## config.mk

```make
export PLATFORM = asap7
export DESIGN_NAME = booth_seq_mul_ctrl
export DESIGN_NICKNAME = d
export VERILOG_FILES = /design/src/rtl/mod_dadda_mul_pkg.sv /design/src/rtl/booth_digit_sel.sv /design/src/rtl/booth_seq_mul_ctrl.sv
export SDC_FILE = /design/constraint.sdc
export NUM_CORES = 1
export LEC_CHECK = 0
export ABC_CLOCK_PERIOD_IN_PS = 1140
export BUFFER_PORTS_ARGS = -buffer_cell BUFx2_ASAP7_75t_R
export CAP_MARGIN = 20
export CORE_MARGIN = 2
export CORE_UTILIZATION = 45
export CORNER = BC
export CTS_CLUSTER_SIZE = 14
export DETAILED_ROUTE_END_ITERATION = 12
export RECOVER_POWER = 25
export SYNTH_ARGS = -nofsm -noshare
export SYNTH_HDL_FRONTEND = slang
export SYNTH_HIERARCHICAL = 1
export SYNTH_MINIMUM_KEEP_SIZE = 0
export SYNTH_SLANG_ARGS = --single-unit
```

## constraint.sdc

```tcl
# times in ps, capacitances in fF
create_clock -name clk -period 1140 [get_ports clk]
set_clock_uncertainty 15 [all_clocks]
set_input_delay 57 -clock clk [delete_from_list [all_inputs] [get_ports clk]]
set_output_delay 57 -clock clk [all_outputs]
set_load 2 [all_outputs]
```

## src/rtl/mod_dadda_mul_pkg.sv

```systemverilog
// Shared types and helpers for the Booth / Dadda mantissa multipliers.
// Holds the sequencer state type, the signed Booth digit type and the digit table.
package mod_dadda_mul_pkg;

    typedef enum logic [1:0] {
        ST_IDLE,
        ST_BUSY,
        ST_DONE
    } mul_state_t;

    // Radix-4 Booth digit, range -2..+2
    typedef logic signed [2:0] booth_digit_t;

    // Number of radix-4 digits needed for an unsigned nbit multiplier
    function automatic int ndig_of(input int nbit);
        return (nbit + 2) / 2;
    endfunction

    // Triple is {b[2i+1], b[2i], b[2i-1]}
    function automatic booth_digit_t booth_digit(input logic [2:0] trip);
        booth_digit_t d;
        d = 3'b000;
        unique case (trip)
            3'b000, 3'b111: d = 3'b000;
            3'b001, 3'b010: d = 3'b001;
            3'b011:         d = 3'b010;
            3'b100:         d = 3'b110;
            3'b101, 3'b110: d = 3'b111;
        endcase
        return d;
    endfunction

endpackage

```

## src/rtl/booth_digit_sel.sv

```systemverilog
// Single-row Booth digit selector: maps a bit triple and A to d*A.
// Ports: triple (3b), a (NBIT, unsigned) -> mult (NBIT+2, signed).
module booth_digit_sel
    import mod_dadda_mul_pkg::*;
#(
    parameter int NBIT = 11
) (
    input  logic [2:0]             triple,
    input  logic [NBIT-1:0]        a,
    output logic signed [NBIT+1:0] mult
);

    logic signed [NBIT+1:0] a1;
    logic signed [NBIT+1:0] a2;
    booth_digit_t           d;

    // Zero-extended A and 2A; the extra top bit keeps 2A positive so
    // negation sign-extends correctly even when A's MSB is set.
    assign a1 = {2'b00, a};
    assign a2 = {1'b0, a, 1'b0};
    assign d  = booth_digit(triple);

    always_comb begin
        mult = '0;
        unique case (d)
            3'b001:  mult = a1;
            3'b010:  mult = a2;
            3'b111:  mult = -a1;
            3'b110:  mult = -a2;
            default: mult = '0;
        endcase
    end

endmodule

```

## src/rtl/booth_seq_mul_ctrl.sv

```systemverilog
// Sequential radix-4 Booth multiplier: one digit per cycle into a 2*NBIT acc.
// Ports: clk, rst_n, in_valid/in_ready + a_i/b_i, flush, out_valid/out_ready + prod_o, busy.
module booth_seq_mul_ctrl
    import mod_dadda_mul_pkg::*;
#(
    parameter int NBIT = 11
) (
    input  logic              clk,
    input  logic              rst_n,
    input  logic              in_valid,
    output logic              in_ready,
    input  logic [NBIT-1:0]   a_i,
    input  logic [NBIT-1:0]   b_i,
    input  logic              flush,
    output logic              out_valid,
    input  logic              out_ready,
    output logic [2*NBIT-1:0] prod_o,
    output logic              busy
);

    localparam int NDIG = ndig_of(NBIT);
    localparam int CW   = (NDIG > 1) ? $clog2(NDIG) : 1;
    localparam int PW   = 2 * NBIT;
    localparam int BW   = 2 * NDIG + 1;
    localparam logic [CW-1:0] LAST = CW'(NDIG - 1);

    mul_state_t             state;
    logic [NBIT-1:0]        a_q;
    logic [NBIT-1:0]        b_q;
    logic [PW-1:0]          acc;
    logic [CW-1:0]          cnt;

    logic [BW-1:0]          b_ext;
    logic [2:0]             triple;
    logic signed [NBIT+1:0] mult;
    logic [PW-1:0]          mult_ext;
    logic [PW-1:0]          addend;
    logic [PW-1:0]          acc_nxt;

    // B with an implicit b[-1]=0 below and zero padding above
    assign b_ext  = {{(BW-NBIT-1){1'b0}}, b_q, 1'b0};
    assign triple = 3'(b_ext >> {cnt, 1'b0});

    booth_digit_sel #(
        .NBIT (NBIT)
    ) u_sel (
        .triple (triple),
        .a      (a_q),
        .mult   (mult)
    );

    // Negative multiples wrap mod 2^PW; the total is exact since A*B < 2^PW
    assign mult_ext = {{(PW-NBIT-2){mult[NBIT+1]}}, mult};
    assign addend   = mult_ext << {cnt, 1'b0};
    assign acc_nxt  = acc + addend;

    always_ff @(posedge clk or negedge rst_n) begin
        if (!rst_n) begin
            state     <= ST_IDLE;
            a_q       <= '0;
            b_q       <= '0;
            acc       <= '0;
            cnt       <= '0;
            prod_o    <= '0;
            in_ready  <= 1'b1;
            out_valid <= 1'b0;
            busy      <= 1'b0;
        end else if (flush) begin
            state     <= ST_IDLE;
            acc       <= '0;
            cnt       <= '0;
            in_ready  <= 1'b1;
            out_valid <= 1'b0;
            busy      <= 1'b0;
        end else begin
            unique case (state)
                ST_IDLE: begin
                    if (in_valid) begin
                        a_q      <= a_i;
                        b_q      <= b_i;
                        acc      <= '0;
                        cnt      <= '0;
                        state    <= ST_BUSY;
                        in_ready <= 1'b0;
                        busy     <= 1'b1;
                    end
                end
                ST_BUSY: begin
                    acc <= acc_nxt;
                    cnt <= cnt + 1'b1;
                    if (cnt == LAST) begin
                        prod_o    <= acc_nxt;
                        out_valid <= 1'b1;
                        state     <= ST_DONE;
                    end
                end
                ST_DONE: begin
                    if (out_ready) begin
                        out_valid <= 1'b0;
                        state     <= ST_IDLE;
                        in_ready  <= 1'b1;
                        busy      <= 1'b0;
                    end
                end
                default: state <= ST_IDLE;
            endcase
        end
    end

endmodule

```

==> metrics, run 1 <==
unrepaired setup endpoints after global routing=no; Post-Place Cells=1052; largest family of logic cells by synthesized area=compound AO/OA/AOI/OAI gates; Initial Util=46.4%; kind of critical path=reg2reg; worst hold path endpoint=a_q[7]; Post-synth top flop=DFFASRHQNx1; Final Instance Count excl. Fillers=1077; Setup Viol. Count Final=0; total CTS buffers=9; Final Hold Vio Count=0; Iteration-0 DRC Markers=178; Max Root-Sink Buffers=2; status=finished clean; Clock transition at path regs=20 ps; Reg2Reg Launch Point=cnt[1]; GPL Wtd Cong=0.561; Worst-Margin Slew=191 ps; die footprint=380 um2; final net count=988; Syn Std Cell Area=108 um2; register area share after synthesis=26.0%; relative slew slack=40.4%; core area=233 um2; Final Max Slew Viols=0; fillers=1314; Hold WC Path Type=in2reg; fin worst setup slack=470 ps; Simple-Gate Fraction of Synth Area=25.5%; critical path arrival=688 ps; power density over the cells=4270 nW/um2; Hold Path Cell Cnt=2; Tot Pwr=495 uW; ratio of cells with drive above 1 in the final layout=30.5%; WP data required=1158 ps; hpwl dp=1.84 mm; crit path time final=670 ps; synth warn=33; Top-Level Pins=52; area delta synth->final=7.37%; Syn Area/Cell=0.125 um2; die span in x=19.5 um; Worst setup SP type=flop; FFs w/ async S/R, synth=100%; drt first pass iters=4; routed len/inst=2.27 um; Clock Sinks=74; # DRC=0; CTS tree=built; # port buffers=51; post-synthesis xor/xnor area fraction=5.57%; worst reg2reg path endpoint=acc[17]; Max Fclk=1490 MHz; adder-cell share of the synthesized area=0.676%; Post-CTS Setup Bufs=0; sum of negative setup slack=0 ps; vias in the first global route=7359; clock insertion delay at the later pin of the skew report=50 ps; GRT Resource Usage Total=7.62%; Gate Count Post-Synth=865; largest net degree at the start of global routing=65; ANT cells=0; Leak=0.0654 uW; Netlist cell types=52; crit end category=flop; GRT overflow=0; worst vdd ir=1020 uV; CTS root buf=BUFx4; crit-path max FO=64; fin crit share=58.8%; Routed WL=2.44 mm; Routed Antenna Nets=0; Reg2Reg Setup Slack=470 ps; pre-CTS setup slack=483 ps; max-cap violation count=0; H-Tree Depth=3; post-synthesis compound-gate area fraction=33.7%; register bit total from synthesis=74; Reg2Reg Depth=18; first-pass GRT wire length=3.87 mm; DR vias/cell=7.73; HP Start=a_i[7]; via count=8321; die height=19.5 um; row cnt=56
cell usage after synthesis (4+ instances only):
library cell,count,area [um2]
DFFASRHQNx1,74,28.1
NAND2x2,4,0.583
AO22x1,5,0.656
OR5x1,5,0.583
AND5x1,4,0.467
OA21x2,38,3.88
BUFx2,33,2.41
AO21x1,83,7.26
BUFx3,13,1.14
INVx1,93,4.07
AOI211x1,9,1.57
NOR2x1,44,3.85
OR3x1,41,3.59
AOI21x1,27,3.15
OA211x2,34,3.97
OA31x2,6,1.31
AND2x2,52,4.55
BUFx6f,4,0.583
OR4x1,7,0.714
XNOR2x2,27,4.33
AND3x1,39,3.41
AO211x2,6,1.40
NAND3x1,7,1.12
AO221x1,15,2.19
OA22x2,5,0.729
MAJx2,4,0.525
OAI22x1,16,2.33
NAND2x1,55,4.81
AO32x1,16,1.87
AND4x1,13,1.33
XOR2x2,5,0.802
OAI21x1,33,3.85
OR2x2,12,1.05
worst max-delay path, stage by stage (launching register included):
cell	delay, ps
DFFASRHQNx1	41
BUFx3	51
INVx1	61
OAI21x1	21
AO21x1	16
AO32x1	70
INVx1	49
AND3x1	32
AO32x1	28
AO21x1	20
NAND2x1	13
OAI21x1	27
OA211x2	36
OR3x2	32
OA211x2	40
AND2x4	22
AO221x1	25
XNOR2x1	19
OAI22x1	12
report_power, final:
part	leakage, uW	internal, uW	switching, uW
Clock	0.00138	31.4	39.1
Sequential	0.00827	88.5	13.5
Combinational	0.0558	144	178
Total	0.0654	264	231
cell type report:
cell class / instances / area (um2) / area share, %
Timing Repair Buffer: 66 / 4.88 / 4.22
Sequential cell: 74 / 28.1 / 24.2
Clock inverter: 5 / 0.423 / 0.365
Tie cell: 74 / 3.24 / 2.79
Multi-Input combinational cell: 642 / 70.6 / 60.9
Clock buffer: 11 / 1.33 / 1.15
Tap cell: 112 / 3.27 / 2.82
Inverter: 93 / 4.07 / 3.51
repair_timing:
item	in CTS	in global routing
endpoints found under the hold margin	0	9
gates resized for setup	0	0
hold buffers	0	9
registers in the layout, summed over array words and instances, names as in the netlist:
signal,flops
acc,22
prod_o,22
a_q,11
b_q,11
cnt,3
state,2
busy,1
in_ready,1
out_valid,1
worst max path at each step:
| stage | from | end | slack, ps | cells past startpoint |
|---|---|---|---|---|
| finish | cnt[1] | acc[17] | 470 | 18 |
| global route | cnt[1] | acc[17] | 446 | 18 |
| CTS | cnt[1] | acc[17] | 480 | 18 |
| detailed placement | cnt[1] | acc[17] | 483 | 18 |
| global placement | cnt[1] | acc[17] | 490 | 18 |
| floorplan | cnt[1] | acc[17] | 586 | 24 |
per-stage QoR:
| stage | hold slack (ps) | utilization (%) | cell area [um2] |
|---|---|---|---|
| after floorplan | 16.2 | - | 111 |
| after global placement | 23.2 | 48.7 | 113 |
| after detailed placement | 23.9 | 48.7 | 113 |
| after CTS | 0.909 | 49.5 | 115 |
| after global routing | 0.0180 | 49.8 | 116 |
| final | 2.95 | 49.8 | 116 |
placed cells by master (no fill, tap or decap), types with 6 or more instances in the layout:
cell type / instances
INVx1: 93
AO21x1: 83
DFFASRHQNx1: 74
TIEHIx1: 74
BUFx2: 61
NAND2x1: 55
AND2x2: 52
NOR2x1: 44
OR3x1: 41
AND3x1: 39
OA21x2: 38
OA211x2: 34
OAI21x1: 33
AOI21x1: 27
XNOR2x2: 27
AO32x1: 16
OAI22x1: 16
AO221x1: 15
AND4x1: 13
OR2x2: 12
AOI211x1: 9
BUFx4: 9
NAND3x1: 7
OR4x1: 7
AO211x2: 6
OA31x2: 6
cells by family after synthesis:
group	Yosys count
other	1
AOI/OAI and AO/OA	307
DFF	74
buffers and inverters	148
adders and majority gates	5
xor gates and xnor gates	37
and+or+nand+nor	293
metal layers:
metal	track usage [%]	vias to the layer above	routed length [um]
M6	0	0	0
M3	15.4	397	1200
M1	-	3200	-
M7	0	-	0
M2	18.1	4667	1010
M5	1.63	0	64
M4	1.76	57	169
No activity file was read; power rests on OpenSTA's default activity.
==> run 2, diff against run 1 <==
Settings changed: ABC_CLOCK_PERIOD_IN_PS 1140 to 575, PLACE_DENSITY from default to 0.66.
Clock period 1140 ps to 575 ps, I/O delays scaled along.
==> metrics, run 2 (synthesis gave the netlist of run 1 again) <==
# port buffers=51; GPL Wtd Cong=0.579; fillers=1262; Worst-Margin Slew=150 ps; crit end category=flop; Reg power frac=20.3%; Worst setup SP type=flop; DR vias/cell=7.58; ratio of cells with drive above 1 in the final layout=35.5%; clock insertion delay at the later pin of the skew report=49 ps; Final Hold Vio Count=0; relative slew slack=53.2%; Final Max Slew Viols=0; GRT overflow=0; worst hold path endpoint=in_ready; Setup Viol. Count Final=0; row cnt=56; vias in the first global route=7573; core area=233 um2; CTS root buf=BUFx4; Post-CTS Setup Bufs=0; Leak=0.0688 uW; Initial Util=46.4%; commonest non-fill, non-tap cell in the layout=BUFx2; Slowest-stage cell, CP=DFFASRHQNx1; Hold WC Path Type=in2reg; post-CTS sizing=0; drt first pass iters=3; kind of critical path=reg2reg; Clock power frac=13.6%; die footprint=380 um2; Hold Path Cell Cnt=4; die span in x=19.5 um; status=finished clean; final hold slack=2.44 ps; Reg2Reg Launch Point=cnt[1]; WP data required=597 ps; fin crit share=93.1%; Clock transition at path regs=20 ps; Clock Sinks=74; Largest regs=acc (22), prod_o (22); Routed WL=2.47 mm; Iteration-0 DRC Markers=291; final instance area=121 um2; WP buf/inv=2; sum of negative setup slack=0 ps; DP Area=114 um2; fin worst setup slack=39.9 ps; CP dominant cell by count=AO21x1; Top-Level Pins=52; worst reg2reg path endpoint=prod_o[18]; Routed M3 length=1.22 mm; crit-path max FO=17; Critical Path, Cell by Cell=INVx1 > NAND2x1 > OA211x2 > AO21x1 > AO32x1 > BUFx3 > NAND2x1 > XNOR2x2 > AO21x1 > AO21x1 > NAND2x1 > OAI21x1 > AO221x1 > AO33x2 > AO221x1 > AO21x1 > AOI211x1 > AND3x1 > OA31x2; Tot Pwr=1000 uW; # DRC=0; largest net degree at the start of global routing=59; total CTS buffers=9; commonest cells after routing, fill and taps aside=BUFx2 (131), INVx1 (93), AO21x1 (83), DFFASRHQNx1 (74), TIEHIx1 (74); unrepaired setup endpoints after global routing=no; delay-heaviest family, CP=compound AO/OA/AOI/OAI gates; Reg2Reg Setup Slack=40 ps; Max Fclk=1870 MHz; Switching Fraction=46.6%; Reg2Reg Depth=19; CP max stage delay=59 ps; Logic pwr share=66.1%; max-cap violation count=0; routed len/inst=2.14 um; Routed Antenna Nets=0; M4 WL=201 um; first-pass GRT wire length=3.87 mm; pre-CTS setup slack=49.1 ps; area delta synth->final=12.4%; hpwl dp=1.83 mm; crit path time final=535 ps; final net count=1063; worst vdd ir=1900 uV; M2 WL=1.01 mm; internal power=534 uW; hold buffers post-CTS=78; via count=8737; ANT cells=0; H-Tree Depth=3; GRT Resource Usage Total=7.64%; CTS tree=built; Max Root-Sink Buffers=2; critical path arrival=557 ps; die height=19.5 um; switching power=466 uW; power density over the cells=8250 nW/um2; HP Start=out_ready
## run 2: cell types whose count changed in the layout (fill, tap and decap cells not counted)
cell	change
BUFx2	+70
BUFx3	+6
BUFx8	-1
INVx4	-1
INVx5	+1
## run 2: per-stage QoR
stage | instances | util (%)
6_report | 1152 | 52.1
5_1_grt | 1152 | 52.1
4_1_cts | 1152 | 52.1
3_5_place_dp | 1058 | 49.0
3_3_place_gp | 1058 | 49.0
2_1_floorplan | 938 | -
## run 2: power groups by stage
stage | registers, uW | logic, uW | clock network (uW)
floorplan | 199 | 585 | 0
global placement | 207 | 634 | 0
detailed placement | 207 | 635 | 0
CTS | 203 | 657 | 138
global route | 204 | 686 | 144
finish | 203 | 661 | 136
## run 2: worst max-delay path by stage
stage,start,end,slack (ps),cells after the start
floorplan,cnt[1],acc[17],21,24
detailed placement,cnt[1],prod_o[20],49,19
finish,cnt[1],prod_o[18],40,19
global placement,cnt[1],prod_o[18],55,19
CTS,cnt[1],acc[17],47,19
global route,cnt[1],acc[17],28,19
## run 2: area by class of cell
| type | count | area [um2] | area share [%] |
|---|---|---|---|
| flip-flops and latches | 74 | 28.1 | 23.1 |
| multi-input cells | 642 | 70.6 | 58.2 |
| tie cells | 74 | 3.24 | 2.67 |
| clock buffers | 11 | 1.22 | 1.01 |
| inverters | 93 | 4.07 | 3.35 |
| well taps | 112 | 3.27 | 2.69 |
| repair buffers | 141 | 10.4 | 8.61 |
| clock inverters | 5 | 0.437 | 0.361 |
## run 2: tightest hold or removal path, stage by stage
cell and delay [ps]:
BUFx2 11, BUFx2 14, AO21x1 14, AO21x1 13
## run 2: routing by layer
metal / vias to the layer above / part of all wire, % / global-route usage (%)
M6: 0 / 0 / 0
M5: 0 / 1.6 / 1.38
M4: 37 / 8.1 / 1.47
M7: - / 0 / 0
M1: 3351 / - / -
M3: 464 / 49 / 15.5
M2: 4885 / 41 / 18.7
==> run 3, diff against run 2 <==
Settings changed: ABC_AREA from default to 1.
==> metrics, run 3 <==
status=finished clean; first-pass GRT wire length=3.67 mm; via count=7947; worst vdd ir=3910 uV; FFs w/ async S/R, synth=100%; Routed Antenna Nets=0; Netlist cell types=37; Worst-Margin Slew=185 ps; # DRC=0; crit end category=flop; Critical Path, Cell by Cell=INVx3 > BUFx3 > NOR2x1 > AO32x1 > NAND2x2 > NOR2x1 > AND2x2 > AO21x1 > AOI21x1 > NAND2x1 > NAND2x2 > AOI21x1 > OAI21x1 > XOR2x2 > NOR2x2 > INVx2 > NAND2x1 > OAI21x1 > OAI21x1 > AOI21x1 > XOR2x1 > AOI21x1; CP dominant cell by count=AOI21x1; critical path arrival=555 ps; area delta synth->final=13.6%; commonest cells after routing, fill and taps aside=INVx1 (145), BUFx2 (127), NAND2x1 (111), NOR2x1 (102), AOI21x1 (89); die height=19.6 um; routed len/inst=1.85 um; Area contributors post-synth=DFFASRHQNx1 (26%), AOI21x1 (9.5%), NAND2x1 (8.9%); power density over the cells=13600 nW/um2; Setup Viol. Count Final=0; crit-path max FO=25; CTS tree=built; Slowest-stage cell, CP=DFFASRHQNx1; Max Root-Sink Buffers=2; fin worst setup slack=40.9 ps; top-count cell post-synth=INVx1; CP max stage delay=69 ps; Clock transition at path regs=21 ps; crit path time final=534 ps; synth cell count leaders=INVx1 (145), NAND2x1 (111), NOR2x1 (102), AOI21x1 (89), OAI21x1 (81); leading area contributor after synthesis=DFFASRHQNx1; Post-CTS Setup Bufs=0; crit path capture=prod_o[15]; Final Hold Vio Count=0; core area=239 um2; Routed WL=2.26 mm; ANT cells=0; Worst setup SP type=flop; Largest regs=acc (22), prod_o (22); clock insertion delay at the later pin of the skew report=51 ps; Final Max Slew Viols=0; Iteration-0 DRC Markers=154; Syn Std Cell Area=109 um2; drt first pass iters=4; GRT overflow=0; Leak=0.0700 uW; kind of critical path=reg2reg; total CTS buffers=9; Clock Sinks=74; Post-synth top flop=DFFASRHQNx1; commonest non-fill, non-tap cell in the layout=INVx1; post-CTS sizing=0; Max Fclk=1870 MHz; Initial Util=45.7%; Reg2Reg Launch Point=cnt[1]; die footprint=383 um2; sum of negative setup slack=0 ps; Reg2Reg Setup Slack=41 ps; H-Tree Depth=3; max-cap violation count=0; M4 Use GR=1.75%; DP Area=117 um2; Most Crowded Layer GR=M2; pre-CTS setup slack=46.0 ps; Gate Count Post-Synth=913; worst reg2reg path endpoint=prod_o[15]; # port buffers=51; Top-Level Pins=52; GRT Resource Usage Total=7.20%; Core Util, Final=51.9%; DR vias/cell=6.52; Hold WC Path Type=in2async; vias in the first global route=7384; CTS root buf=BUFx4; hold buffers post-CTS=75; M3 usage=15.4%; GPL Wtd Cong=0.575; row cnt=57; die span in x=19.6 um; hpwl dp=1.78 mm; Yosys top cell area share=25.7%; synth warn=33; Reg2Reg Depth=22; final instance area=124 um2; register bit total from synthesis=74; final net count=1127; unrepaired setup endpoints after global routing=no; WP data required=596 ps; ratio of cells with drive above 1 in the final layout=26.4%; relative slew slack=42.3%; largest net degree at the start of global routing=45; register area share after synthesis=25.7%; fin crit share=92.9%; CP Launch Point=cnt[1]; M2 Track Usage GR=16.6%; Syn Area/Cell=0.119 um2
## run 3: changes by cell type in the layout (fill, tap and decap cells not counted), moves of 25 or more
cell	delta
AND2x2	-27
AND3x1	-25
AOI21x1	+62
INVx1	+52
NAND2x1	+56
NOR2x1	+58
OA211x2	-33
OAI21x1	+48
OR3x1	-41
## run 3: metal layers
layer | wire length [um] | vias to the layer above
M5 | 33 | 0
M6 | 0 | 0
M3 | 1170 | 312
M7 | 0 | -
M1 | - | 3190
M2 | 890 | 4413
M4 | 157 | 32
## run 3: where the power goes
group	switching (uW)	internal (uW)	total (uW)
combinational	860	472	1330
clock	83.0	53.2	136
sequential	33.7	181	215
## run 3: how the worst min path moves through the flow
stage                  start       end  slack, ps  cells past startpoint
finish                 rst_n    b_q[0]        0.3                      3
global placement        busy      busy         23                      1
detailed placement      busy      busy         24                      1
floorplan              rst_n  in_ready        -12                      0
CTS                 in_valid  state[0]        0.4                      4
global route        in_valid  state[0]        0.5                      4
## run 3: cell families (layout without fill, tap and decap cells)
group,count (synthesis),after routing,share of synthesized area [%]
other cells,1,74,0.0401
buf+inv,197,315,10.1
simple gates,328,328,30.5
compound gates,275,275,27.9
fa+ha+maj,1,1,0.187
xor+xnor,37,37,5.51
flops,74,74,25.7
## run 3: worst max-delay path, delay by kind of cell, from the launching register on
family | cells | cell delay [ps]
DFF | 1 | 69
buffers and inverters | 3 | 59
and+or+nand+nor | 8 | 148
AOI/OAI and AO/OA | 9 | 162
xor gates and xnor gates | 2 | 56
## run 3: stage by stage
stage               total power (uW)  std cells  hold slack (ps)
CTS                             1690       1218            0.435
finish                          1680       1218            0.346
global route                    1760       1218            0.507
floorplan                       1440        986            -12.0
detailed placement              1530       1127             24.5
global placement                1530       1127             23.5
## run 3: layout make-up
cell class / instances / area (um2)
Tap cell: 114 / 3.32
Tie cell: 74 / 3.24
Fill cell: 1298 / 115
Multi-Input combinational cell: 641 / 69.9
Inverter: 165 / 7.60
Sequential cell: 74 / 28.1
Timing Repair Buffer: 134 / 9.87
Clock inverter: 6 / 0.787
Clock buffer: 10 / 1.09
